Note: the PDK is modified. The flow below ran on IHP SG13G2 with a modified .lib file, in which the cells' delays, pin capacitances and power were randomly rescaled. The results are therefore not those of the original IHP SG13G2. The other PDK files (.lef, .gds, wire RC) are unchanged.

File: src/rtl/multi_cycle_control_unit.sv
// Multi-cycle FSM controller: FETCH/DECODE/EXEC/MEM/WB sequencing, memory-stall watchdog, sticky fault.
// Optional perf counters (retired/stall) are built when MCU_PERF_CNT_EN is defined.
module multi_cycle_control_unit #(
  parameter int OP_WIDTH    = 4,
  parameter int ALUOP_WIDTH = 4,
  parameter int WAIT_LIMIT  = 15,
  parameter int CNT_WIDTH   = 32
) (
  input  logic                   clk,
  input  logic                   rst,
  input  logic [OP_WIDTH-1:0]    op,
  input  logic                   mem_ready,
  input  logic                   branch_cond,
  output logic                   pc_write,
  output logic [1:0]             pc_src,
  output logic                   ir_write,
  output logic                   i_or_d,
  output logic                   mem_read,
  output logic                   mem_write,
  output logic                   mem_to_reg,
  output logic                   reg_dst,
  output logic                   reg_write,
  output logic                   alu_src_a,
  output logic [1:0]             alu_src_b,
  output logic [ALUOP_WIDTH-1:0] alu_op,
  output logic                   sign_ext,
  output logic                   fault,
  output logic [1:0]             fault_code,
  output logic [3:0]             state_dbg
`ifdef MCU_PERF_CNT_EN
  ,
  output logic [CNT_WIDTH-1:0]   retired_cnt,
  output logic [CNT_WIDTH-1:0]   stall_cnt
`endif
);

  typedef enum logic [3:0] {
    S_FETCH  = 4'd0,
    S_DECODE = 4'd1,
    S_EXEC   = 4'd2,
    S_ALU_WB = 4'd3,
    S_ADDR   = 4'd4,
    S_MEM    = 4'd5,
    S_MEM_WB = 4'd6,
    S_BRANCH = 4'd7,
    S_FAULT  = 4'd8
  } state_t;

  localparam logic [OP_WIDTH-1:0] OP_RTYPE = OP_WIDTH'(4'h0);
  localparam logic [OP_WIDTH-1:0] OP_ADDI  = OP_WIDTH'(4'h1);
  localparam logic [OP_WIDTH-1:0] OP_ANDI  = OP_WIDTH'(4'h2);
  localparam logic [OP_WIDTH-1:0] OP_ORI   = OP_WIDTH'(4'h3);
  localparam logic [OP_WIDTH-1:0] OP_SUBI  = OP_WIDTH'(4'h4);
  localparam logic [OP_WIDTH-1:0] OP_LHW   = OP_WIDTH'(4'h7);
  localparam logic [OP_WIDTH-1:0] OP_SHW   = OP_WIDTH'(4'h8);
  localparam logic [OP_WIDTH-1:0] OP_BEQ   = OP_WIDTH'(4'h9);
  localparam logic [OP_WIDTH-1:0] OP_BNE   = OP_WIDTH'(4'hA);
  localparam logic [OP_WIDTH-1:0] OP_BLT   = OP_WIDTH'(4'hB);
  localparam logic [OP_WIDTH-1:0] OP_BGT   = OP_WIDTH'(4'hC);
  localparam logic [OP_WIDTH-1:0] OP_JMP   = OP_WIDTH'(4'hF);

  localparam int              WCW  = (WAIT_LIMIT < 2) ? 1 : $clog2(WAIT_LIMIT + 1);
  localparam logic [WCW-1:0]  WLIM = WCW'(WAIT_LIMIT);

  state_t         state, next_state;
  logic [WCW-1:0] wait_cnt;
  logic [1:0]     fault_code_q, fault_code_d;
  logic           stall, timeout;

  assign stall   = ((state == S_FETCH) || (state == S_MEM)) && !mem_ready;
  assign timeout = stall && (WAIT_LIMIT != 0) && (wait_cnt == WLIM);

  always_ff @(posedge clk) begin
    if (rst) begin
      state        <= S_FETCH;
      wait_cnt     <= '0;
      fault_code_q <= 2'b00;
    end else begin
      state        <= next_state;
      fault_code_q <= fault_code_d;
      // Counts only consecutive stalled cycles in the same state.
      if (stall && (next_state == state)) wait_cnt <= wait_cnt + 1'b1;
      else                                wait_cnt <= '0;
    end
  end

  always_comb begin
    next_state   = state;
    fault_code_d = fault_code_q;
    pc_write     = 1'b0;
    pc_src       = 2'b00;
    ir_write     = 1'b0;
    i_or_d       = 1'b0;
    mem_read     = 1'b0;
    mem_write    = 1'b0;
    mem_to_reg   = 1'b0;
    reg_dst      = 1'b0;
    reg_write    = 1'b0;
    alu_src_a    = 1'b0;
    alu_src_b    = 2'b00;
    alu_op       = '0;
    sign_ext     = 1'b0;
    fault        = 1'b0;
    if (!rst) begin
      unique case (state)
        S_FETCH: begin
          mem_read  = 1'b1;
          alu_src_b = 2'b01;
          alu_op    = ALUOP_WIDTH'(1);
          if (mem_ready) begin
            ir_write   = 1'b1;
            pc_write   = 1'b1;
            next_state = S_DECODE;
          end else if (timeout) begin
            next_state   = S_FAULT;
            fault_code_d = 2'b10;
          end
        end
        S_DECODE: begin
          alu_src_b = 2'b11;
          alu_op    = ALUOP_WIDTH'(1);
          sign_ext  = 1'b1;
          case (op)
            OP_RTYPE, OP_ADDI, OP_ANDI, OP_ORI, OP_SUBI: next_state = S_EXEC;
            OP_LHW, OP_SHW:                              next_state = S_ADDR;
            OP_BEQ, OP_BNE, OP_BLT, OP_BGT:              next_state = S_BRANCH;
            OP_JMP: begin
              pc_write   = 1'b1;
              pc_src     = 2'b10;
              next_state = S_FETCH;
            end
            default: begin
              next_state   = S_FAULT;
              fault_code_d = 2'b01;
            end
          endcase
        end
        S_EXEC: begin
          alu_src_a  = 1'b1;
          alu_src_b  = (op == OP_RTYPE) ? 2'b00 : 2'b10;
          alu_op     = (op == OP_RTYPE) ? '0 : ALUOP_WIDTH'(op);
          sign_ext   = (op == OP_ADDI) || (op == OP_SUBI);
          next_state = S_ALU_WB;
        end
        S_ALU_WB: begin
          reg_write  = 1'b1;
          reg_dst    = (op == OP_RTYPE);
          next_state = S_FETCH;
        end
        S_ADDR: begin
          alu_src_a  = 1'b1;
          alu_src_b  = 2'b10;
          alu_op     = ALUOP_WIDTH'(op);
          sign_ext   = 1'b1;
          next_state = S_MEM;
        end
        S_MEM: begin
          i_or_d    = 1'b1;
          mem_read  = (op == OP_LHW);
          mem_write = (op == OP_SHW);
          if (mem_ready) begin
            next_state = (op == OP_LHW) ? S_MEM_WB : S_FETCH;
          end else if (timeout) begin
            next_state   = S_FAULT;
            fault_code_d = 2'b10;
          end
        end
        S_MEM_WB: begin
          reg_write  = 1'b1;
          mem_to_reg = 1'b1;
          next_state = S_FETCH;
        end
        S_BRANCH: begin
          alu_src_a  = 1'b1;
          alu_op     = ALUOP_WIDTH'(op);
          sign_ext   = 1'b1;
          pc_src     = 2'b01;
          pc_write   = branch_cond;
          next_state = S_FETCH;
        end
        S_FAULT: fault = 1'b1;
        default: next_state = S_FETCH;
      endcase
    end
  end

  assign fault_code = rst ? 2'b00 : fault_code_q;
  assign state_dbg  = rst ? 4'd0  : state;

`ifdef MCU_PERF_CNT_EN
  always_ff @(posedge clk) begin
    if (rst) begin
      retired_cnt <= '0;
      stall_cnt   <= '0;
    end else begin
      // Any arc back into FETCH marks a completed instruction; FAULT never takes one.
      if ((state != S_FETCH) && (next_state == S_FETCH)) retired_cnt <= retired_cnt + 1'b1;
      if (stall) stall_cnt <= stall_cnt + 1'b1;
    end
  end
`endif

endmodule

File: config.mk
export PLATFORM = ihp-sg13g2
export DESIGN_NAME = multi_cycle_control_unit
export DESIGN_NICKNAME = d
export VERILOG_FILES = /design/src/rtl/multi_cycle_control_unit.sv
export SDC_FILE = /design/constraint.sdc
export NUM_CORES = 1
export LEC_CHECK = 0
export ABC_AREA = 1
export CAP_MARGIN = 20
export CORE_AREA = 20 20 83 86
export DETAILED_ROUTE_END_ITERATION = 6
export DIE_AREA = 0 0 103 106
export DONT_BUFFER_PORTS = 1
export LIB_FILES = /design/modified/sg13g2_stdcell_typ_1p20V_25C.lib
export RECOVER_POWER = 50
export SETUP_SLACK_MARGIN = 0.05
export SYNTH_ARGS = -nofsm -noshare
export SYNTH_HDL_FRONTEND = slang
export SYNTH_SLANG_ARGS = --single-unit
File: constraint.sdc
create_clock -name clk -period 1.1 [get_ports clk]
set_input_delay 0.22 -clock clk [delete_from_list [all_inputs] [get_ports clk]]
set_output_delay 0.22 -clock clk [all_outputs]
set_load 0.01 [all_outputs]
File: ihp-sg13g2_excerpts/config.mk
# From ihp-sg13g2/config.mk (excerpt)
# A value set with ?= is a default, which the design's own settings replace.
export DONT_USE_CELLS += \
sg13g2_lgcp_1 \
sg13g2_sighold \
sg13g2_slgcp_1 \
sg13g2_dfrbp_2
export IO_PLACER_V ?= Metal2
export IO_PLACER_H ?= Metal3
export CORE_MARGIN ?= 17.5
export PLACE_DENSITY ?= 0.65
export MIN_ROUTING_LAYER    ?= Metal2
export MAX_ROUTING_LAYER    ?= Metal5
File: ihp-sg13g2_excerpts/tech.lef
# From ihp-sg13g2/lef/sg13g2_tech.lef (excerpt)
LAYER Metal1
  TYPE ROUTING ;
  DIRECTION HORIZONTAL ;
  PITCH 0.42 ;
  WIDTH 0.16 ;
END Metal1
LAYER Metal2
  TYPE ROUTING ;
  DIRECTION VERTICAL ;
  PITCH 0.48 ;
  WIDTH 0.20 ;
END Metal2
LAYER Metal3
  TYPE ROUTING ;
  DIRECTION HORIZONTAL ;
  PITCH 0.42 ;
  WIDTH 0.20 ;
END Metal3
LAYER Metal4
  TYPE ROUTING ;
  DIRECTION VERTICAL ;
  PITCH 0.48 ;
  WIDTH 0.20 ;
END Metal4
LAYER Metal5
  TYPE ROUTING ;
  DIRECTION HORIZONTAL ;
  PITCH 0.42 ;
  WIDTH 0.20 ;
END Metal5
# From ihp-sg13g2/lef/sg13g2_stdcell.lef (excerpt)
SITE CoreSite
  CLASS CORE ;
  SIZE 0.48 BY 3.78 ;
END CoreSite
File: ihp-sg13g2_excerpts/setRC.tcl
# From ihp-sg13g2/setRC.tcl (excerpt)
# Resistance in kohm and capacitance in pF, per um of wire. Final timing uses extracted values instead.
set_layer_rc -layer Metal2 -resistance 2.53519E-03 -capacitance 1.69121E-04
set_layer_rc -layer Metal3 -resistance 1.54329E-03 -capacitance 1.82832E-04
set_layer_rc -layer Metal4 -resistance 6.31424E-04 -capacitance 1.66454E-04
set_layer_rc -layer Metal5 -resistance 6.84051E-04 -capacitance 8.57431E-05
set_wire_rc -signal -resistance 2.07259E-03 -capacitance 1.73072E-04
set_wire_rc -clock -resistance 2.48603E-03 -capacitance 1.44812E-04
File: ihp-sg13g2_excerpts/modified/cells.lib
/* Modified .lib (not the original IHP SG13G2 values) */
/* An excerpt, not the whole library; the values are the modified ones that the flow read. Cells:
   for some kinds of gate, the type with the most instances after synthesis (run 1). Some cells of
   the worst setup path after synthesis (run 1) are included. Some of that path's arcs have their
   delay table, with only the index points near the path's slews and loads. Further tables are
   examples, with their first few index points only. Everything else is left out. */
/* /design/modified/sg13g2_stdcell_typ_1p20V_25C.lib (modified) */
library (sg13g2_stdcell_typ_1p20V_25C) {
  delay_model : table_lookup;
  capacitive_load_unit (1,pf);
  leakage_power_unit : "1pW";
  time_unit : "1ns";
  voltage_unit : "1V";
  input_threshold_pct_fall : 50;
  input_threshold_pct_rise : 50;
  nom_voltage : 1.2;
  output_threshold_pct_fall : 50;
  output_threshold_pct_rise : 50;
  slew_lower_threshold_pct_fall : 20;
  slew_lower_threshold_pct_rise : 20;
  slew_upper_threshold_pct_fall : 80;
  slew_upper_threshold_pct_rise : 80;
  power_lut_template (POWER_7x7ds1) {
    variable_1 : input_transition_time;
    variable_2 : total_output_net_capacitance;
  }
  lu_table_template (TIMING_DELAY_7x7ds1) {
    variable_1 : input_net_transition;
    variable_2 : total_output_net_capacitance;
  }
  power_lut_template (passive_POWER_7x1ds1) {
    variable_1 : input_transition_time;
  }
  cell (sg13g2_a21oi_1) {
    area : 9.072;
    cell_leakage_power : 70.9757;
    pin (Y) {
      direction : "output";
      function : "!((A1*A2)+B1)";
      timing () {
        related_pin : "A1";
        timing_sense : negative_unate;
        timing_type : combinational;
        cell_rise (TIMING_DELAY_7x7ds1) {
          index_1 ("0.0186, 0.0966, 0.174");
          index_2 ("0.001, 0.0234");
          values ( \
            "0.0328371, 0.125092", \
            "0.0508535, 0.147813", \
            "0.0607156, 0.166916" \
          );
        }
      }
    }
    pin (A1) {
      direction : "input";
      capacitance : 0.00210974;
      rise_capacitance : 0.00209014;
      fall_capacitance : 0.00212934;
    }
    pin (A2) {
      direction : "input";
      capacitance : 0.00213464;
      rise_capacitance : 0.00216707;
      fall_capacitance : 0.00210221;
    }
    pin (B1) {
      direction : "input";
      capacitance : 0.0020148;
      rise_capacitance : 0.00206416;
      fall_capacitance : 0.00196545;
    }
  }
  cell (sg13g2_and3_1) {
    area : 12.7008;
    cell_leakage_power : 131.996;
    pin (X) {
      direction : "output";
      function : "(A*B*C)";
      timing () {
        related_pin : "A";
        timing_sense : positive_unate;
        timing_type : combinational;
        cell_rise (TIMING_DELAY_7x7ds1) {
          index_1 ("0.0186, 0.0966");
          index_2 ("0.001, 0.0234, 0.039");
          values ( \
            "0.0881024, 0.162198, 0.205282", \
            "0.119266, 0.193862, 0.237228" \
          );
        }
      }
    }
    pin (A) {
      direction : "input";
      capacitance : 0.00263715;
      rise_capacitance : 0.00262974;
      fall_capacitance : 0.00264454;
    }
    pin (B) {
      direction : "input";
      capacitance : 0.00261499;
      rise_capacitance : 0.00265879;
      fall_capacitance : 0.00257118;
    }
    pin (C) {
      direction : "input";
      capacitance : 0.00262338;
      rise_capacitance : 0.00267967;
      fall_capacitance : 0.00256708;
    }
  }
  cell (sg13g2_buf_8) {
    area : 23.5872;
    cell_leakage_power : 519.518;
    pin (X) {
      direction : "output";
      function : "A";
      timing () {
        related_pin : "A";
        timing_sense : positive_unate;
        timing_type : combinational;
        cell_fall (TIMING_DELAY_7x7ds1) {
          index_1 ("0.0186, 0.0966, 0.174");
          index_2 ("0.001, 0.1872, 0.312");
          values ( \
            "0.0643016, 0.131156, 0.167588", \
            "0.102202, 0.17029, 0.206784", \
            "0.127436, 0.197731, 0.23424" \
          );
        }
      }
    }
    pin (A) {
      direction : "input";
      capacitance : 0.00591039;
      rise_capacitance : 0.00600911;
      fall_capacitance : 0.00581168;
    }
  }
  cell (sg13g2_dfrbpq_1) {
    area : 48.9888;
    cell_leakage_power : 541.147;
    pin (Q) {
      direction : "output";
      function : "IQ";
      timing () {
        related_pin : "CLK";
        timing_sense : non_unate;
        timing_type : rising_edge;
        cell_rise (TIMING_DELAY_7x7ds1) {
          index_1 ("0.0186, 0.0966");
          index_2 ("0.001, 0.0234, 0.039");
          values ( \
            "0.121923, 0.172814, 0.2066", \
            "0.151229, 0.202568, 0.236445" \
          );
        }
      }
    }
    pin (CLK) {
      direction : "input";
      capacitance : 0.00227114;
      rise_capacitance : 0.00243487;
      fall_capacitance : 0.00208012;
      internal_power () {
        rise_power (passive_POWER_7x1ds1) {
          index_1 ("0.0186, 0.0966, 0.174");
          values ( \
            "0.0178958, 0.01727, 0.0173128" \
          );
        }
      }
    }
    pin (D) {
      direction : "input";
      capacitance : 0.00116409;
      rise_capacitance : 0.00115581;
      fall_capacitance : 0.00117237;
    }
    pin (RESET_B) {
      direction : "input";
      capacitance : 0.00417106;
      rise_capacitance : 0.0041792;
      fall_capacitance : 0.00416427;
    }
    ff (IQ,IQN) {
      clear : "RESET_B'";
      clocked_on : "CLK";
      next_state : "D";
    }
  }
  cell (sg13g2_inv_1) {
    area : 5.4432;
    cell_leakage_power : 32.1316;
    pin (Y) {
      direction : "output";
      function : "!(A)";
    }
    pin (A) {
      direction : "input";
      capacitance : 0.0030395;
      rise_capacitance : 0.00309435;
      fall_capacitance : 0.00298465;
    }
  }
  cell (sg13g2_inv_8) {
    area : 18.144;
    pin (Y) {
      direction : "output";
      function : "!(A)";
      timing () {
        related_pin : "A";
        timing_sense : negative_unate;
        timing_type : combinational;
        cell_rise (TIMING_DELAY_7x7ds1) {
          index_1 ("0.0186, 0.0966");
          index_2 ("0.001, 0.1872, 0.312");
          values ( \
            "0.0143719, 0.0744726, 0.11271", \
            "0.0264436, 0.111773, 0.151558" \
          );
        }
      }
    }
    pin (A) {
      direction : "input";
      capacitance : 0.0237977;
      rise_capacitance : 0.0242232;
      fall_capacitance : 0.0233723;
    }
  }
  cell (sg13g2_nand2_1) {
    area : 7.2576;
    cell_leakage_power : 54.4346;
    pin (Y) {
      direction : "output";
      function : "!(A*B)";
      internal_power () {
        related_pin : "B";
        rise_power (POWER_7x7ds1) {
          index_1 ("0.0186, 0.0966");
          index_2 ("0.001, 0.0234");
          values ( \
            "0.0017647, 0.00189817", \
            "0.00162669, 0.00177502" \
          );
        }
      }
    }
    pin (A) {
      direction : "input";
      capacitance : 0.00204901;
      rise_capacitance : 0.00207862;
      fall_capacitance : 0.0020194;
    }
    pin (B) {
      direction : "input";
      capacitance : 0.00211447;
      rise_capacitance : 0.00219818;
      fall_capacitance : 0.00203074;
    }
  }
  cell (sg13g2_nand3_1) {
    area : 9.072;
    pin (Y) {
      direction : "output";
      function : "!(A*B*C)";
      timing () {
        related_pin : "B";
        timing_sense : negative_unate;
        timing_type : combinational;
        cell_fall (TIMING_DELAY_7x7ds1) {
          index_1 ("0.0186, 0.0966");
          index_2 ("0.001, 0.0234");
          values ( \
            "0.0335883, 0.118845", \
            "0.0499596, 0.140531" \
          );
        }
      }
    }
    pin (A) {
      direction : "input";
      capacitance : 0.00204464;
      rise_capacitance : 0.00207018;
      fall_capacitance : 0.0020191;
    }
    pin (B) {
      direction : "input";
      capacitance : 0.00213674;
      rise_capacitance : 0.00221159;
      fall_capacitance : 0.00206189;
    }
    pin (C) {
      direction : "input";
      capacitance : 0.00211521;
      rise_capacitance : 0.00220118;
      fall_capacitance : 0.00202924;
    }
  }
  cell (sg13g2_nor2_1) {
    area : 7.2576;
    cell_leakage_power : 60.5342;
    pin (Y) {
      direction : "output";
      function : "!(A+B)";
      internal_power () {
        related_pin : "B";
        rise_power (POWER_7x7ds1) {
          index_1 ("0.0186, 0.0966, 0.174");
          index_2 ("0.001, 0.0234, 0.039");
          values ( \
            "0.00330643, 0.00392486, 0.00392857", \
            "0.00318295, 0.00354993, 0.00360251", \
            "0.00341104, 0.00351719, 0.00354537" \
          );
        }
      }
    }
    pin (A) {
      direction : "input";
      capacitance : 0.00231092;
      rise_capacitance : 0.00228926;
      fall_capacitance : 0.00233258;
    }
    pin (B) {
      direction : "input";
      capacitance : 0.00221849;
      rise_capacitance : 0.00227451;
      fall_capacitance : 0.00216246;
    }
  }
  cell (sg13g2_nor3_2) {
    area : 16.3296;
    pin (Y) {
      direction : "output";
      function : "!(A+B+C)";
      timing () {
        related_pin : "C";
        timing_sense : negative_unate;
        timing_type : combinational;
        cell_rise (TIMING_DELAY_7x7ds1) {
          index_1 ("0.0186, 0.0966");
          index_2 ("0.001, 0.0468");
          values ( \
            "0.0351864, 0.19268", \
            "0.0528408, 0.214958" \
          );
        }
      }
    }
    pin (A) {
      direction : "input";
      capacitance : 0.00437736;
      rise_capacitance : 0.00432737;
      fall_capacitance : 0.00442736;
    }
    pin (B) {
      direction : "input";
      capacitance : 0.00437137;
      rise_capacitance : 0.00437011;
      fall_capacitance : 0.00437261;
    }
    pin (C) {
      direction : "input";
      capacitance : 0.00423461;
      rise_capacitance : 0.00436479;
      fall_capacitance : 0.00410441;
    }
  }
  cell (sg13g2_o21ai_1) {
    area : 9.072;
    cell_leakage_power : 67.1192;
    pin (Y) {
      direction : "output";
      function : "!((A1+A2)*B1)";
      timing () {
        related_pin : "A1";
        timing_sense : negative_unate;
        timing_type : combinational;
        cell_rise (TIMING_DELAY_7x7ds1) {
          index_1 ("0.0186, 0.0966");
          index_2 ("0.001, 0.0234, 0.039");
          values ( \
            "0.0648363, 0.216918, 0.321054", \
            "0.0924879, 0.248351, 0.352762" \
          );
        }
      }
    }
    pin (A1) {
      direction : "input";
      capacitance : 0.00262981;
      rise_capacitance : 0.00270206;
      fall_capacitance : 0.00255756;
    }
    pin (A2) {
      direction : "input";
      capacitance : 0.00260567;
      rise_capacitance : 0.00275148;
      fall_capacitance : 0.00245985;
    }
    pin (B1) {
      direction : "input";
      capacitance : 0.00250351;
      rise_capacitance : 0.0025737;
      fall_capacitance : 0.00243332;
    }
  }
  cell (sg13g2_tiehi) {
    area : 7.2576;
    cell_leakage_power : 45.8722;
    pin (L_HI) {
      direction : "output";
      function : "1";
    }
  }
  cell (sg13g2_xnor2_1) {
    area : 14.5152;
    cell_leakage_power : 103.227;
    pin (Y) {
      direction : "output";
      function : "!(A^B)";
      timing () {
        related_pin : "A";
        timing_sense : non_unate;
        timing_type : combinational;
        cell_rise (TIMING_DELAY_7x7ds1) {
          index_1 ("0.0186, 0.0966, 0.174");
          index_2 ("0.001, 0.0234");
          values ( \
            "0.0543961, 0.186415", \
            "0.0819378, 0.218583", \
            "0.0990472, 0.246367" \
          );
        }
      }
    }
    pin (A) {
      direction : "input";
      capacitance : 0.00416012;
      rise_capacitance : 0.00418469;
      fall_capacitance : 0.00413556;
    }
    pin (B) {
      direction : "input";
      capacitance : 0.00376535;
      rise_capacitance : 0.00378111;
      fall_capacitance : 0.00374959;
    }
  }
}
# results with the modified .lib
== After elaboration in Yosys (flattened, before gate mapping) ==
Cells that the tools add are included.

* Output and inout bits: 25
* Bits of input ports: 8
* Register bits: 10
* Word-level logic and storage cells: 96

* Reductions and logical operators: 21
* $add $sub $neg: 1
* Bitwise logic cells: 1
* Eq/ne operators: 24
* Multiplexer cells: 46

{| class="wikitable"
|+ Operators by type and width
! kind !! count
|-
| == test 4 bit (second input constant) || 8
|-
| two-way mux 4 bit || 7
|-
| == test 4 x 3 -> 1 bit (second input constant) || 6
|-
| case mux 4 bit (6 select lines) || 1
|-
| two-way mux 1 bit || 21
|-
| == test 4 x 2 -> 1 bit (second input constant) || 4
|-
| two-way mux 2 bit || 8
|-
| case mux 4 bit (4 select lines) || 1
|-
| case mux 4 bit (3 select lines) || 1
|-
| OR reduction 12 bit || 1
|-
| OR reduction 2 bit || 6
|-
| == test 4 x 1 -> 1 bit (second input constant) || 2
|-
| zero test 4 bit || 2
|-
| case mux 2 bit (2 select lines) || 2
|-
| case mux 2 bit (4 select lines) || 1
|-
| OR reduction 3 bit || 2
|-
| OR reduction 5 bit || 1
|-
| adder 4 x 1 -> 4 bit (second input constant) || 1
|-
| == test 4 bit || 1
|-
| inequality test 2 bit (second input constant) || 2
|-
| case mux 1 bit (2 select lines) || 2
|-
| AND reduction 4 bit || 1
|-
| OR reduction 4 bit || 1
|-
| logical AND 1 bit || 3
|-
| 7 further kinds || 8
|}

== Longest topological paths before layout ==
Gate-level depths: netlist (run 1).

* Depth after elaboration: 12
* Gate-level depth with buffers: 10

== Least setup slack after synthesis (run 1) ==
Ideal clock, no wire load.

* Path type: in2out
* Start point: input port rst
* End point: output port pc_write
* Setup slack: 0.325 ns
* Data arrival time: 0.555 ns
* Cell stages on the path: 6
* Path through: buf_8 inv_8 nand3_1 nor3_2 inv_1 nand3b_1

* Cells in the longest elaborated chain, start to end: 1

{| class="wikitable"
|+ Ends and longest elaborated chain
! item !! line !! text
|-
| from (decl) || 10 || <nowiki>input logic rst,</nowiki>
|-
| two-way mux 1 bit || 104 || <nowiki>if (!rst) begin</nowiki>
|-
| to (decl) || 14 || <nowiki>output logic pc_write,</nowiki>
|}

No other way between the ends.

== Worst setup path in the final report (run 1) ==
* Start point: register state[0]
* End point: output port mem_read

* Cells in the longest elaborated chain, start to end: 3
* Elaborated cells on any way between the ends: 4
* Those cells by class: 1 x eq/ne; 2 x mux; 1 x reduce/logical

{| class="wikitable"
|+ Ends and longest elaborated chain
! item !! line !! text
|-
| from (decl) || 65 || <nowiki>state_t state, next_state;</nowiki>
|-
| from (signal assigned) || 79 || <nowiki>state <= next_state;</nowiki>
|-
| == test 4 x 3 -> 1 bit or zero test 4 bit (tied branches) || 105 || <nowiki>unique case (state)</nowiki>
|-
| case mux 1 bit (2 select lines) (*) || 105 ||
|-
| two-way mux 1 bit (*) || 104 ||
|-
| to (decl) || 18 || <nowiki>output logic mem_read,</nowiki>
|}

Mark *: on every way between the ends. The rest lies on a longest branch, timed or not.

== Use of the excerpt's cells after synthesis (run 1) ==
{| class="wikitable"
|+ Cells by type
! cell !! count !! area (um^2)
|-
| nor2_1 || 20 || 145.2
|-
| nand2_1 || 17 || 123.4
|-
| inv_1 || 14 || 76.2
|-
| nand3_1 || 13 || 117.9
|-
| dfrbpq_1 || 10 || 489.9
|-
| a21oi_1 || 5 || 45.4
|-
| xnor2_1 || 2 || 29.0
|-
| o21ai_1 || 2 || 18.1
|-
| buf_8 || 1 || 23.6
|-
| inv_8 || 1 || 18.1
|-
| nor3_2 || 1 || 16.3
|-
| and3_1 || 1 || 12.7
|-
| tiehi || 1 || 7.3
|-
| other types (15) || 42 || 440.9
|-
| all cells || 130 || 1564.0
|}

== Slew, load and delay along the worst setup path after synthesis (run 1) ==
Ideal clock, no wire load.

* Path type: in2out
* Arrival at the input port: 0.2200 ns

{| class="wikitable"
|+ Arcs
! cell !! timing arc !! transitions !! slew at the input (ns) !! load (pF) !! arc delay (ns)
|-
| buf_8 || A -> X || fall -> fall || 0.0000 || 0.0362 || 0.0678
|-
| inv_8 || A -> Y || fall -> rise || 0.0290 || 0.0244 || 0.0240
|-
| nand3_1 || B -> Y || rise -> fall || 0.0193 || 0.0096 || 0.0663
|-
| nor3_2 || C -> Y || fall -> rise || 0.0685 || 0.0131 || 0.0888
|-
| inv_1 || A -> Y || rise -> fall || 0.0935 || 0.0059 || 0.0492
|-
| nand3b_1 || B -> Y || fall -> rise || 0.0339 || 0.0100 || 0.0388
|}

* Data arrival time: 0.5549 ns
* Required time: 0.8800 ns
* Setup slack: 0.3251 ns

# results with the modified .lib
==> results.py, run 1 <==
metrics = {
    "floorplan": {
        "tap_cells": 0,
        "num_rows": 16,
        "coreArea_sq_um": 3774,
        "die_x_um": 103,
        "start_util": 0.4144,
        "pin_count": 33,
        "dieArea_sq_um": 10920,
        "die_h_um": 106,
    },
    "cells_and_area": {
        "drive_above_1_share": 0.1786,
        "register_area_sq_um": 489.9,
        "syn2layout_area_growth_pct": 3.944,
        "multi_input_area_sq_um": 909.0,
        "nets": 150,
        "antenna_cells": 0,
        "n_fill_cell": 257,
    },
    "cts": {
        "clockBufferDepth": 2,
        "htree_levels": 1,
        "cts_setup_buffers": 0,
        "insertion_delay_ns": 0.16,
        "clock_sinks": 10,
        "clk_pin_slew_ns": 0.06,
        "cts_tree": "built",
        "cts_root_buffer": "buf_2",
        "numCtsBuffers": 3,
    },
    "logic_synthesis": {
        "synth_seq_area_share": 0.3132,
        "yosysTopAreaCell": "dfrbpq_1",
        "synthTopCellsByArea": "dfrbpq_1 31%, nor2_1 9.3%, nand2_1 7.9%",
        "ys_ff_latch": 10,
        "ys_warn_count": 1,
        "synth.top_cell.area_share": 0.3132,
        "ys.flop_type": "dfrbpq_1",
        "synthCells": 130,
        "synth_cell_types": 28,
        "netlist_area_sq_um": 1564,
        "synthTopCellsByCount": "20 x nor2_1, 17 x nand2_1, 14 x inv_1",
        "avgSynthCellArea_sq_um": 12.03,
        "synth_most_common_cell": "nor2_1",
    },
    "critical_path": {
        "worst_setup_path_start_kind": "register",
        "cp_max_fo": 6,
        "worstPathArrival_ns": 0.76,
        "slowest_stage": "dfrbpq_1",
        "cp.required_ns": 0.88,
        "r2r_cells": 7,
        "critPathKind": "register to output pin",
        "cp_cell_sequence": "inv_2 -> nor2_2 -> nand2_2 -> nor2_1 -> nand2_1 -> o21ai_1",
        "cp_slowest_stage_delay_ns": 0.20,
        "rr_startpoint": "state[0]$_SDFF_PP0_",
        "r2r_slack_ns": 0.38,
        "cp_num_buf_inv": 1,
        "crit_path_end_kind": "output pin",
        "cp_top_family": "simple AND/OR/NAND/NOR gates",
        "r2r-end": "wait_cnt[2]$_SDFF_PP0_",
    },
    "drt": {
        "routed_wl_um": 3311,
        "dr.pass1.iters": 4,
        "drtIter0Drc": 44,
        "wl_per_cell_um": 23.65,
        "dr_total_vias": 781,
        "viasPerCell": 5.579,
        "ant_nets": 0,
        "drc": 0,
    },
    "timing": {
        "tightest_slew_ns": 0.1793,
        "fin_setup_tns_ns": 0,
        "hold_violations": 0,
        "grt_setup_unrepaired": "yes",
        "fmax_mhz": 1024,
        "relSlewSlack": 0.9285,
        "min_period_ns": 0.9762,
        "slew_viol_final": 0,
        "drv_fanout": 0,
        "period_share": 0.8875,
        "fin_worst_skew_ns": 0.007228,
        "setup_ws_ns": 0.1238,
        "whs_ns": 0.09688,
        "setup_violations": 0,
    },
    "power_and_ir_drop": {
        "power.density_nw_per_um2": 762.4,
        "peakVddDrop_mv": 5.135,
        "p_leak_nw": 106.3,
    },
    "hold_path": {
        "min_path_cells": 1,
        "holdPathEnd": "fault_code_q[1]$_SDFFE_PP0P_",
        "hold_class": "input port to register",
        "hold_start": "rst",
    },
    "global_routing": {
        "grt_max_degree": 17,
        "track_usage": 0.04412,
        "grt_pass1_wl_um": 5090,
        "grt_antenna_before_repair": 0,
        "grt_pass1_vias": 770,
        "grt_overflow": 0,
    },
    "placement": {
        "numPortBuffers": 0,
        "dp_hpwl_um": 2876,
        "post-place-ws_ns": 0.2851,
        "globalplace.congestion": 0.5292,
    },
    "run_status": {
        "status": "finished clean",
    },
    "flow_run": {
        "maxCapViolCount": 0,
    },
}
stage by stage:
step                cells  utilization  total power (W)  cell area (sq um)
global placement      137       0.4216         0.001112               1591
floorplan             139            -         0.001073               1629
detailed placement    137       0.4216         0.001115               1591
CTS                   140       0.4288         0.001246               1618
global route          140       0.4308         0.001295               1626
finish                140       0.4308         0.001240               1626
state kept, by name, indices dropped and copies added, names as in the netlist:
name and flops:
wait_cnt 4, state 4, fault_code_q 2
cell type report:
class	count	area share
clock buffer	3	0.01674
inverter	19	0.07366
multi-input combinational	97	0.5592
sequential	10	0.3013
tie	10	0.04464
timing repair buffer	1	0.004464
cell families (layout without fill, tap and decap cells):
group,Yosys count,in the layout,share of synthesized area
XOR/XNOR,2,2,0.01856
flip-flops,10,10,0.3132
other,1,10,0.004640
buffers and inverters,22,23,0.1102
AND/OR/NAND/NOR,84,84,0.4803
AO/OA/AOI/OAI,11,11,0.07306
per-layer routing:
metal / track usage / vias to the layer above / routed length [um]
Metal3: 0.06386 / 8 / 1412
Metal4: 0 / 0 / 37
Metal1: - / 431 / -
Metal2: 0.1214 / 342 / 1861
Metal5: 0 / - / 0
power by group:
group	total, W	switching (W)	internal [W]
registers	0.000880	0.0000196	0.000860
clock network	0.000139	0.0000644	0.0000745
logic	0.000220	0.000131	0.0000889
total	0.00124	0.000216	0.00102
cells in the final DEF, fill, tap and decap left out:
master / instances
inv_8: 1
xnor2_1: 2
a21o_1: 2
dfrbpq_1: 10
nand2b_2: 1
nand3b_1: 3
inv_2: 2
nand3_1: 13
a22oi_1: 1
and3_1: 1
nor2_1: 15
tiehi: 10
nor2b_1: 3
buf_2: 3
o21ai_1: 2
nor3_2: 2
nor3_1: 6
nand2_1: 20
buf_1: 1
a21oi_1: 5
inv_1: 16
nand4_1: 3
nor2_2: 9
a21oi_2: 1
nand2b_1: 2
nand2_2: 6
worst max path at each step:
stage / startpoint / end / slack, ns / cells after the start
CTS: state[0]$_SDFF_PP0_ / alu_op[2] / 0.10 / 7
floorplan: rst / pc_write / 0.33 / 6
global route: state[1]$_SDFF_PP0_ / alu_op[2] / 0.04 / 8
finish: state[0]$_SDFF_PP0_ / mem_read / 0.12 / 6
global placement: op[0] / pc_write / 0.28 / 5
detailed placement: state[0]$_SDFF_PP0_ / alu_op[2] / 0.29 / 7
timing repair:
action,CTS,global route
hold buffers,0,0
gates resized for setup,0,7
endpoints found under the setup margin,0,4
Note: power is estimated with default switching activity, not from simulation.
==> inputs of run 2 (changes only) <==
--- a/config.mk
+++ b/config.mk
@@ -5,7 +5,6 @@
 export SDC_FILE = /design/constraint.sdc
 export NUM_CORES = 1
 export LEC_CHECK = 0
-export ABC_AREA = 1
 export CAP_MARGIN = 20
 export CORE_AREA = 20 20 83 86
 export DETAILED_ROUTE_END_ITERATION = 6
# results with the modified .lib
==> run 2 against run 1 <==
Total power shrank 4.3%. Register-to-register slack got worse by 0.09 ns. Clock power about the same. Clock skew decreased by 0.0027 ns. Sequential share of layout area shrank 0.72 points. Count of clock-buffer cells in the layout unchanged. Global-route usage increased by 0.096 points. Synthesized cell count shrank 11%. Hold slack better by 0.0054 ns. Wire length grew 5.8%. Utilization up 1.5 points.
==> results.py, run 2 <==
metrics = {
    "logic_synthesis": {
        "yosysTopAreaCell": "dfrbpq_1",
        "synth_seq_area_share": 0.3079,
        "synth_cell_types": 29,
        "synthCells": 116,
        "synth.top_cell.area_share": 0.3079,
        "avgSynthCellArea_sq_um": 13.72,
        "ys.flop_type": "dfrbpq_1",
        "ys_ff_latch": 10,
        "synthTopCellsByArea": "dfrbpq_1 31%, nor2_1 6.4%, buf_8 5.9%",
        "ys_warn_count": 1,
        "synthTopCellsByCount": "14 x nor2_1, 10 x dfrbpq_1, 9 x a21oi_1, 9 x and2_1, 9 x nor2b_1",
        "netlist_area_sq_um": 1591,
        "synth_most_common_cell": "nor2_1",
    },
    "timing": {
        "fin_setup_tns_ns": 0,
        "grt_setup_unrepaired": "no",
        "min_period_ns": 0.9964,
        "fin_worst_skew_ns": 0.004533,
        "drv_fanout": 0,
        "relSlewSlack": 0.9084,
        "slew_viol_final": 0,
        "setup_violations": 0,
        "hold_violations": 0,
        "fmax_mhz": 1004,
        "tightest_slew_ns": 0.2296,
        "period_share": 0.9058,
    },
    "cells_and_area": {
        "reg_top3": "state x4, wait_cnt x4, fault_code_q x2",
        "n_fill_cell": 255,
        "final_cell_mix": "15 x nor2_1, 10 x tiehi, 9 x and2_1, 9 x a21oi_1",
        "nets": 143,
        "syn2layout_area_growth_pct": 5.815,
        "layout_commonest_cell": "nor2_1",
        "drive_above_1_share": 0.1278,
        "antenna_cells": 0,
        "fin_util": 0.4462,
    },
    "floorplan": {
        "num_rows": 16,
        "pin_count": 33,
        "start_util": 0.4216,
        "die_x_um": 103,
        "die_h_um": 106,
        "tap_cells": 0,
        "dieArea_sq_um": 10920,
        "coreArea_sq_um": 3774,
    },
    "cts": {
        "clk_pin_slew_ns": 0.05,
        "clockBufferDepth": 2,
        "insertion_delay_ns": 0.16,
        "numCtsBuffers": 3,
        "htree_levels": 1,
        "cts_tree": "built",
        "clock_sinks": 10,
        "cts_root_buffer": "buf_2",
        "ctsHoldBuffers": 0,
    },
    "critical_path": {
        "cp.required_ns": 0.88,
        "worst_setup_path_start_kind": "register",
        "crit_path_end_kind": "output pin",
        "critPathKind": "register to output pin",
        "worstPathArrival_ns": 0.78,
        "cp_max_fo": 7,
        "r2r_cells": 6,
    },
    "hold_path": {
        "min_path_cells": 1,
        "hold_class": "input port to register",
    },
    "placement": {
        "dp_hpwl_um": 2760,
        "numPortBuffers": 0,
        "globalplace.congestion": 0.4942,
    },
    "global_routing": {
        "grt_antenna_before_repair": 0,
        "track_usage": 0.04508,
        "grt_pass1_wl_um": 5299,
        "grt_max_degree": 16,
        "grt_overflow": 0,
        "grt_pass1_vias": 832,
    },
    "power_and_ir_drop": {
        "clockPowerShare": 0.115,
        "intPower_w": 0.001010,
        "power.density_nw_per_um2": 704.4,
        "combPwrFrac": 0.169,
        "switching_power_w": 0.0001755,
        "p_leak_nw": 103.6,
        "power_frac_seq": 0.717,
        "peakVddDrop_mv": 2.251,
        "p_sw_frac": 0.1480,
    },
    "drt": {
        "ant_nets": 0,
        "viasPerCell": 6.331,
        "wl_per_cell_um": 26.33,
        "dr_total_vias": 842,
        "dr.pass1.iters": 4,
        "drc": 0,
        "routed_wl_um": 3502,
        "drtIter0Drc": 110,
    },
    "flow_run": {
        "maxCapViolCount": 0,
    },
    "run_status": {
        "status": "finished clean",
    },
}
## run 2: cell count changes in the layout (fill, tap and decap cells not counted), sizes merged, moves of 6 or more
| cell | previous run | this run |
|---|---|---|
| nor2b | 3 | 9 |
| nand2 | 26 | 5 |
| inv | 19 | 3 |
| nor2 | 24 | 15 |
| and2 | 0 | 9 |
| buf | 4 | 15 |
| nand3 | 13 | 3 |
## run 2: final timing paths
path | slack [ns] | endpoint | from
max | 0.10 | alu_src_b[1] | state[2]$_SDFF_PP0_
min | 0.10 | state[1]$_SDFF_PP0_ | rst
max reg2reg | 0.29 | fault_code_q[0]$_SDFFE_PP0P_ | state[2]$_SDFF_PP0_
min reg2reg | 0.21 | wait_cnt[0]$_SDFF_PP0_ | wait_cnt[0]$_SDFF_PP0_
## run 2: cell type report
class                           count  area, sq um  area share
Timing Repair Buffer               12        108.9     0.06466
Sequential cell                    10        495.3      0.2942
Tie cell                           10        72.58     0.04310
Clock buffer                        3        27.22     0.01616
Multi-Input combinational cell     95        963.4      0.5722
Inverter                            3        16.33    0.009698
## run 2: timing repair
item                       CTS  global route
setup endpoints to repair    4            11
setup buffers                1             3
gates resized for setup      3             8
pin swaps                    2             1
## run 2: kinds of logic (layout without fill, tap and decap cells)
kind of cell,count (synthesis),in the layout,share of synthesized area
compound gates,18,18,0.1117
xor+xnor,8,8,0.07298
buf+inv,10,18,0.08894
flops,10,10,0.3079
other cells,1,10,0.004561
simple gates,69,69,0.4139
## run 2: metrics by stage
stage	hold WS, ns	power [W]	cells	instance area, sq um	setup slack [ns]
floorplan	0.1896	0.001025	125	1657	0.2675
global placement	0.2048	0.001037	126	1593	0.2164
detailed placement	0.2034	0.001037	126	1593	0.1876
CTS	0.09947	0.001172	130	1635	0.05722
global route	0.08623	0.001225	133	1684	0.02930
finish	0.1022	0.001186	133	1684	0.1036
## run 2: power groups by stage
stage | sequential, W | combinational (W) | clock (W)
detailed placement | 0.000858 | 0.000179 | 0
global route | 0.000851 | 0.000220 | 0.000154
finish | 0.000850 | 0.000200 | 0.000136
floorplan | 0.000849 | 0.000177 | 0
CTS | 0.000847 | 0.000184 | 0.000141
global placement | 0.000858 | 0.000179 | 0
## run 2: routing by layer
metal / wire length [um] / track usage / vias to the layer above
Metal1: - / - / 426
Metal2: 1973 / 0.1260 / 394
Metal3: 1414 / 0.06386 / 22
Metal4: 114 / 0 / 0
Metal5: 0 / 0 / -
## run 2: critical path: stages, from the launching register on
cell,delay [ns]
dfrbpq_2,0.17
buf_8,0.08
nor2_1,0.05
buf_1,0.13
o21ai_1,0.08
a21oi_1,0.10
==> inputs of run 3 (changes only) <==
==> constraint.sdc (replaced) <==
create_clock -name clk -period 1 [get_ports clk]
set_input_delay 0.2 -clock clk [delete_from_list [all_inputs] [get_ports clk]]
set_output_delay 0.2 -clock clk [all_outputs]
set_load 0.01 [all_outputs]
# results with the modified .lib
==> run 3 against run 2 <==
Setup slack got worse by 0.091 ns. Clock power increased by 13%. Total power increased by 16%. Flip-flop and latch count unchanged. First-iteration DRC count decreased by 39%. Sequential power increased by 9.8%.
==> results.py, run 3 (same netlist as run 2, synthesis figures left out) <==
metrics = {
    "floorplan": {
        "start_util": 0.4216,
        "dieArea_sq_um": 10920,
        "coreArea_sq_um": 3774,
        "die_x_um": 103,
        "tap_cells": 0,
        "pin_count": 33,
        "die_h_um": 106,
        "num_rows": 16,
    },
    "drt": {
        "viasPerCell": 6.305,
        "wl_metal2_um": 2120,
        "wl_metal3_um": 1623,
        "ant_nets": 0,
        "dr_total_vias": 971,
        "drc": 0,
        "dr.pass1.iters": 4,
        "routed_wl_um": 4064,
        "wl_per_cell_um": 26.39,
        "drtIter0Drc": 67,
        "wl_metal4_um": 320,
    },
    "placement": {
        "globalplace.congestion": 0.4899,
        "numPortBuffers": 0,
        "place_area_sq_um": 1600,
        "dp_hpwl_um": 2847,
    },
    "timing": {
        "fmax_mhz": 1013,
        "slew_viol_final": 0,
        "tightest_slew_ns": 0.1785,
        "period_share": 0.9872,
        "hold_violations": 0,
        "relSlewSlack": 0.9288,
        "drv_fanout": 0,
        "fin_worst_skew_ns": 0.0005362,
        "min_period_ns": 0.9872,
        "whs_ns": 0.08169,
        "grt_setup_unrepaired": "yes",
        "setup_violations": 0,
    },
    "cells_and_area": {
        "nets": 164,
        "register_area_sq_um": 497.1,
        "syn2layout_area_growth_pct": 23.38,
        "drive_above_1_share": 0.2662,
        "reg_top3": "state x4, wait_cnt x4, fault_code_q x2",
        "fin_area_sq_um": 1963,
        "antenna_cells": 0,
        "multi_input_area_sq_um": 1014,
        "final_cell_mix": "22 x buf_1, 12 x nor2_1, 10 x tiehi, 9 x buf_2, 8 x a21oi_1",
        "layout_commonest_cell": "buf_1",
        "fin_util": 0.5202,
        "n_fill_cell": 220,
    },
    "global_routing": {
        "grt_overflow": 0,
        "grt_antenna_before_repair": 0,
        "grt_pass1_wl_um": 5616,
        "grt_pass1_vias": 817,
        "track_usage": 0.04749,
        "grt_max_degree": 16,
    },
    "power_and_ir_drop": {
        "peakVddDrop_mv": 4.587,
        "switching_power_w": 0.0002150,
        "intPower_w": 0.001166,
        "clockPowerShare": 0.111,
        "combPwrFrac": 0.213,
        "power_frac_seq": 0.675,
        "p_leak_nw": 97.80,
        "p_sw_frac": 0.1557,
        "power.density_nw_per_um2": 703.6,
    },
    "cts": {
        "insertion_delay_ns": 0.15,
        "ctsHoldBuffers": 0,
        "clk_pin_slew_ns": 0.05,
        "numCtsBuffers": 3,
        "clock_sinks": 10,
        "htree_levels": 1,
        "cts_tree": "built",
        "clockBufferDepth": 2,
        "cts_root_buffer": "buf_2",
    },
    "critical_path": {
        "cp-startpoint": "state[2]$_SDFF_PP0_",
        "cp.required_ns": 0.80,
        "crit_path_end_kind": "output pin",
        "cp_max_fo": 6,
        "worstPathArrival_ns": 0.79,
        "critPathKind": "register to output pin",
        "rr_startpoint": "state[1]$_SDFF_PP0_",
        "worst_setup_path_start_kind": "register",
    },
    "flow_run": {
        "maxCapViolCount": 0,
    },
    "hold_path": {
        "hold_start": "rst",
        "hold_class": "input port to register",
    },
    "run_status": {
        "status": "finished clean",
    },
}
## run 3: cell count changes in the layout (fill, tap and decap cells not counted), moves of 3 or more
cell    change
nor2_2      +3
and2_2      +3
buf_8       +4
buf_2       +3
nor2_1      -3
buf_1      +14
and2_1      -3
## run 3: cell type report
type | instances | area share
multi-input combinational | 95 | 0.5166
sequential | 10 | 0.2532
timing repair buffer | 33 | 0.1691
tie | 10 | 0.03697
clock buffer | 3 | 0.01386
inverter | 3 | 0.01017
## run 3: worst paths after layout
path	to	slack, ns	depth (start not counted)
setup / recovery	sign_ext	0.01	4
hold / removal	state[3]$_SDFF_PP0_	0.08	1
setup reg to reg	state[2]$_SDFF_PP0_	0.18	7
hold reg to reg	wait_cnt[0]$_SDFF_PP0_	0.22	1
## run 3: through the flow
stage / total power, W / worst slack (ns) / cells / setup TNS [ns]
2_1_floorplan: 0.001128 / 0.2000 / 125 / 0
3_3_place_gp: 0.001140 / 0.1314 / 127 / 0
3_5_place_dp: 0.001145 / 0.1192 / 127 / 0
4_1_cts: 0.001327 / 0.02966 / 143 / 0
5_1_grt: 0.001423 / -0.03657 / 154 / -0.08446
6_report: 0.001381 / 0.01283 / 154 / 0
## run 3: critical path, cell delays in order (launching register included)
cell and delay, ns:
dfrbpq_2 0.18, buf_8 0.08, nand2b_1 0.07, or4_1 0.16, a221oi_1 0.15
## run 3: power groups by stage
stage,Sequential (W),Clock [W],Combinational [W]
6_report,0.000933,0.000154,0.000295
5_1_grt,0.000932,0.000171,0.000319
4_1_cts,0.000929,0.000161,0.000237
3_5_place_dp,0.000944,0,0.000200
3_3_place_gp,0.000943,0,0.000196
2_1_floorplan,0.000934,0,0.000194
## run 3: what timing repair did
action,4_1_cts,5_1_grt
endpoints found under the setup margin,13,16
setup buffers,13,11
gates resized for setup,16,19
pin swaps,4,15
## run 3: per-layer routing
layer,part of all wire,global-route usage
Metal3,0.40,0.06419
Metal5,0,0
Metal4,0.079,0
Metal2,0.52,0.1370
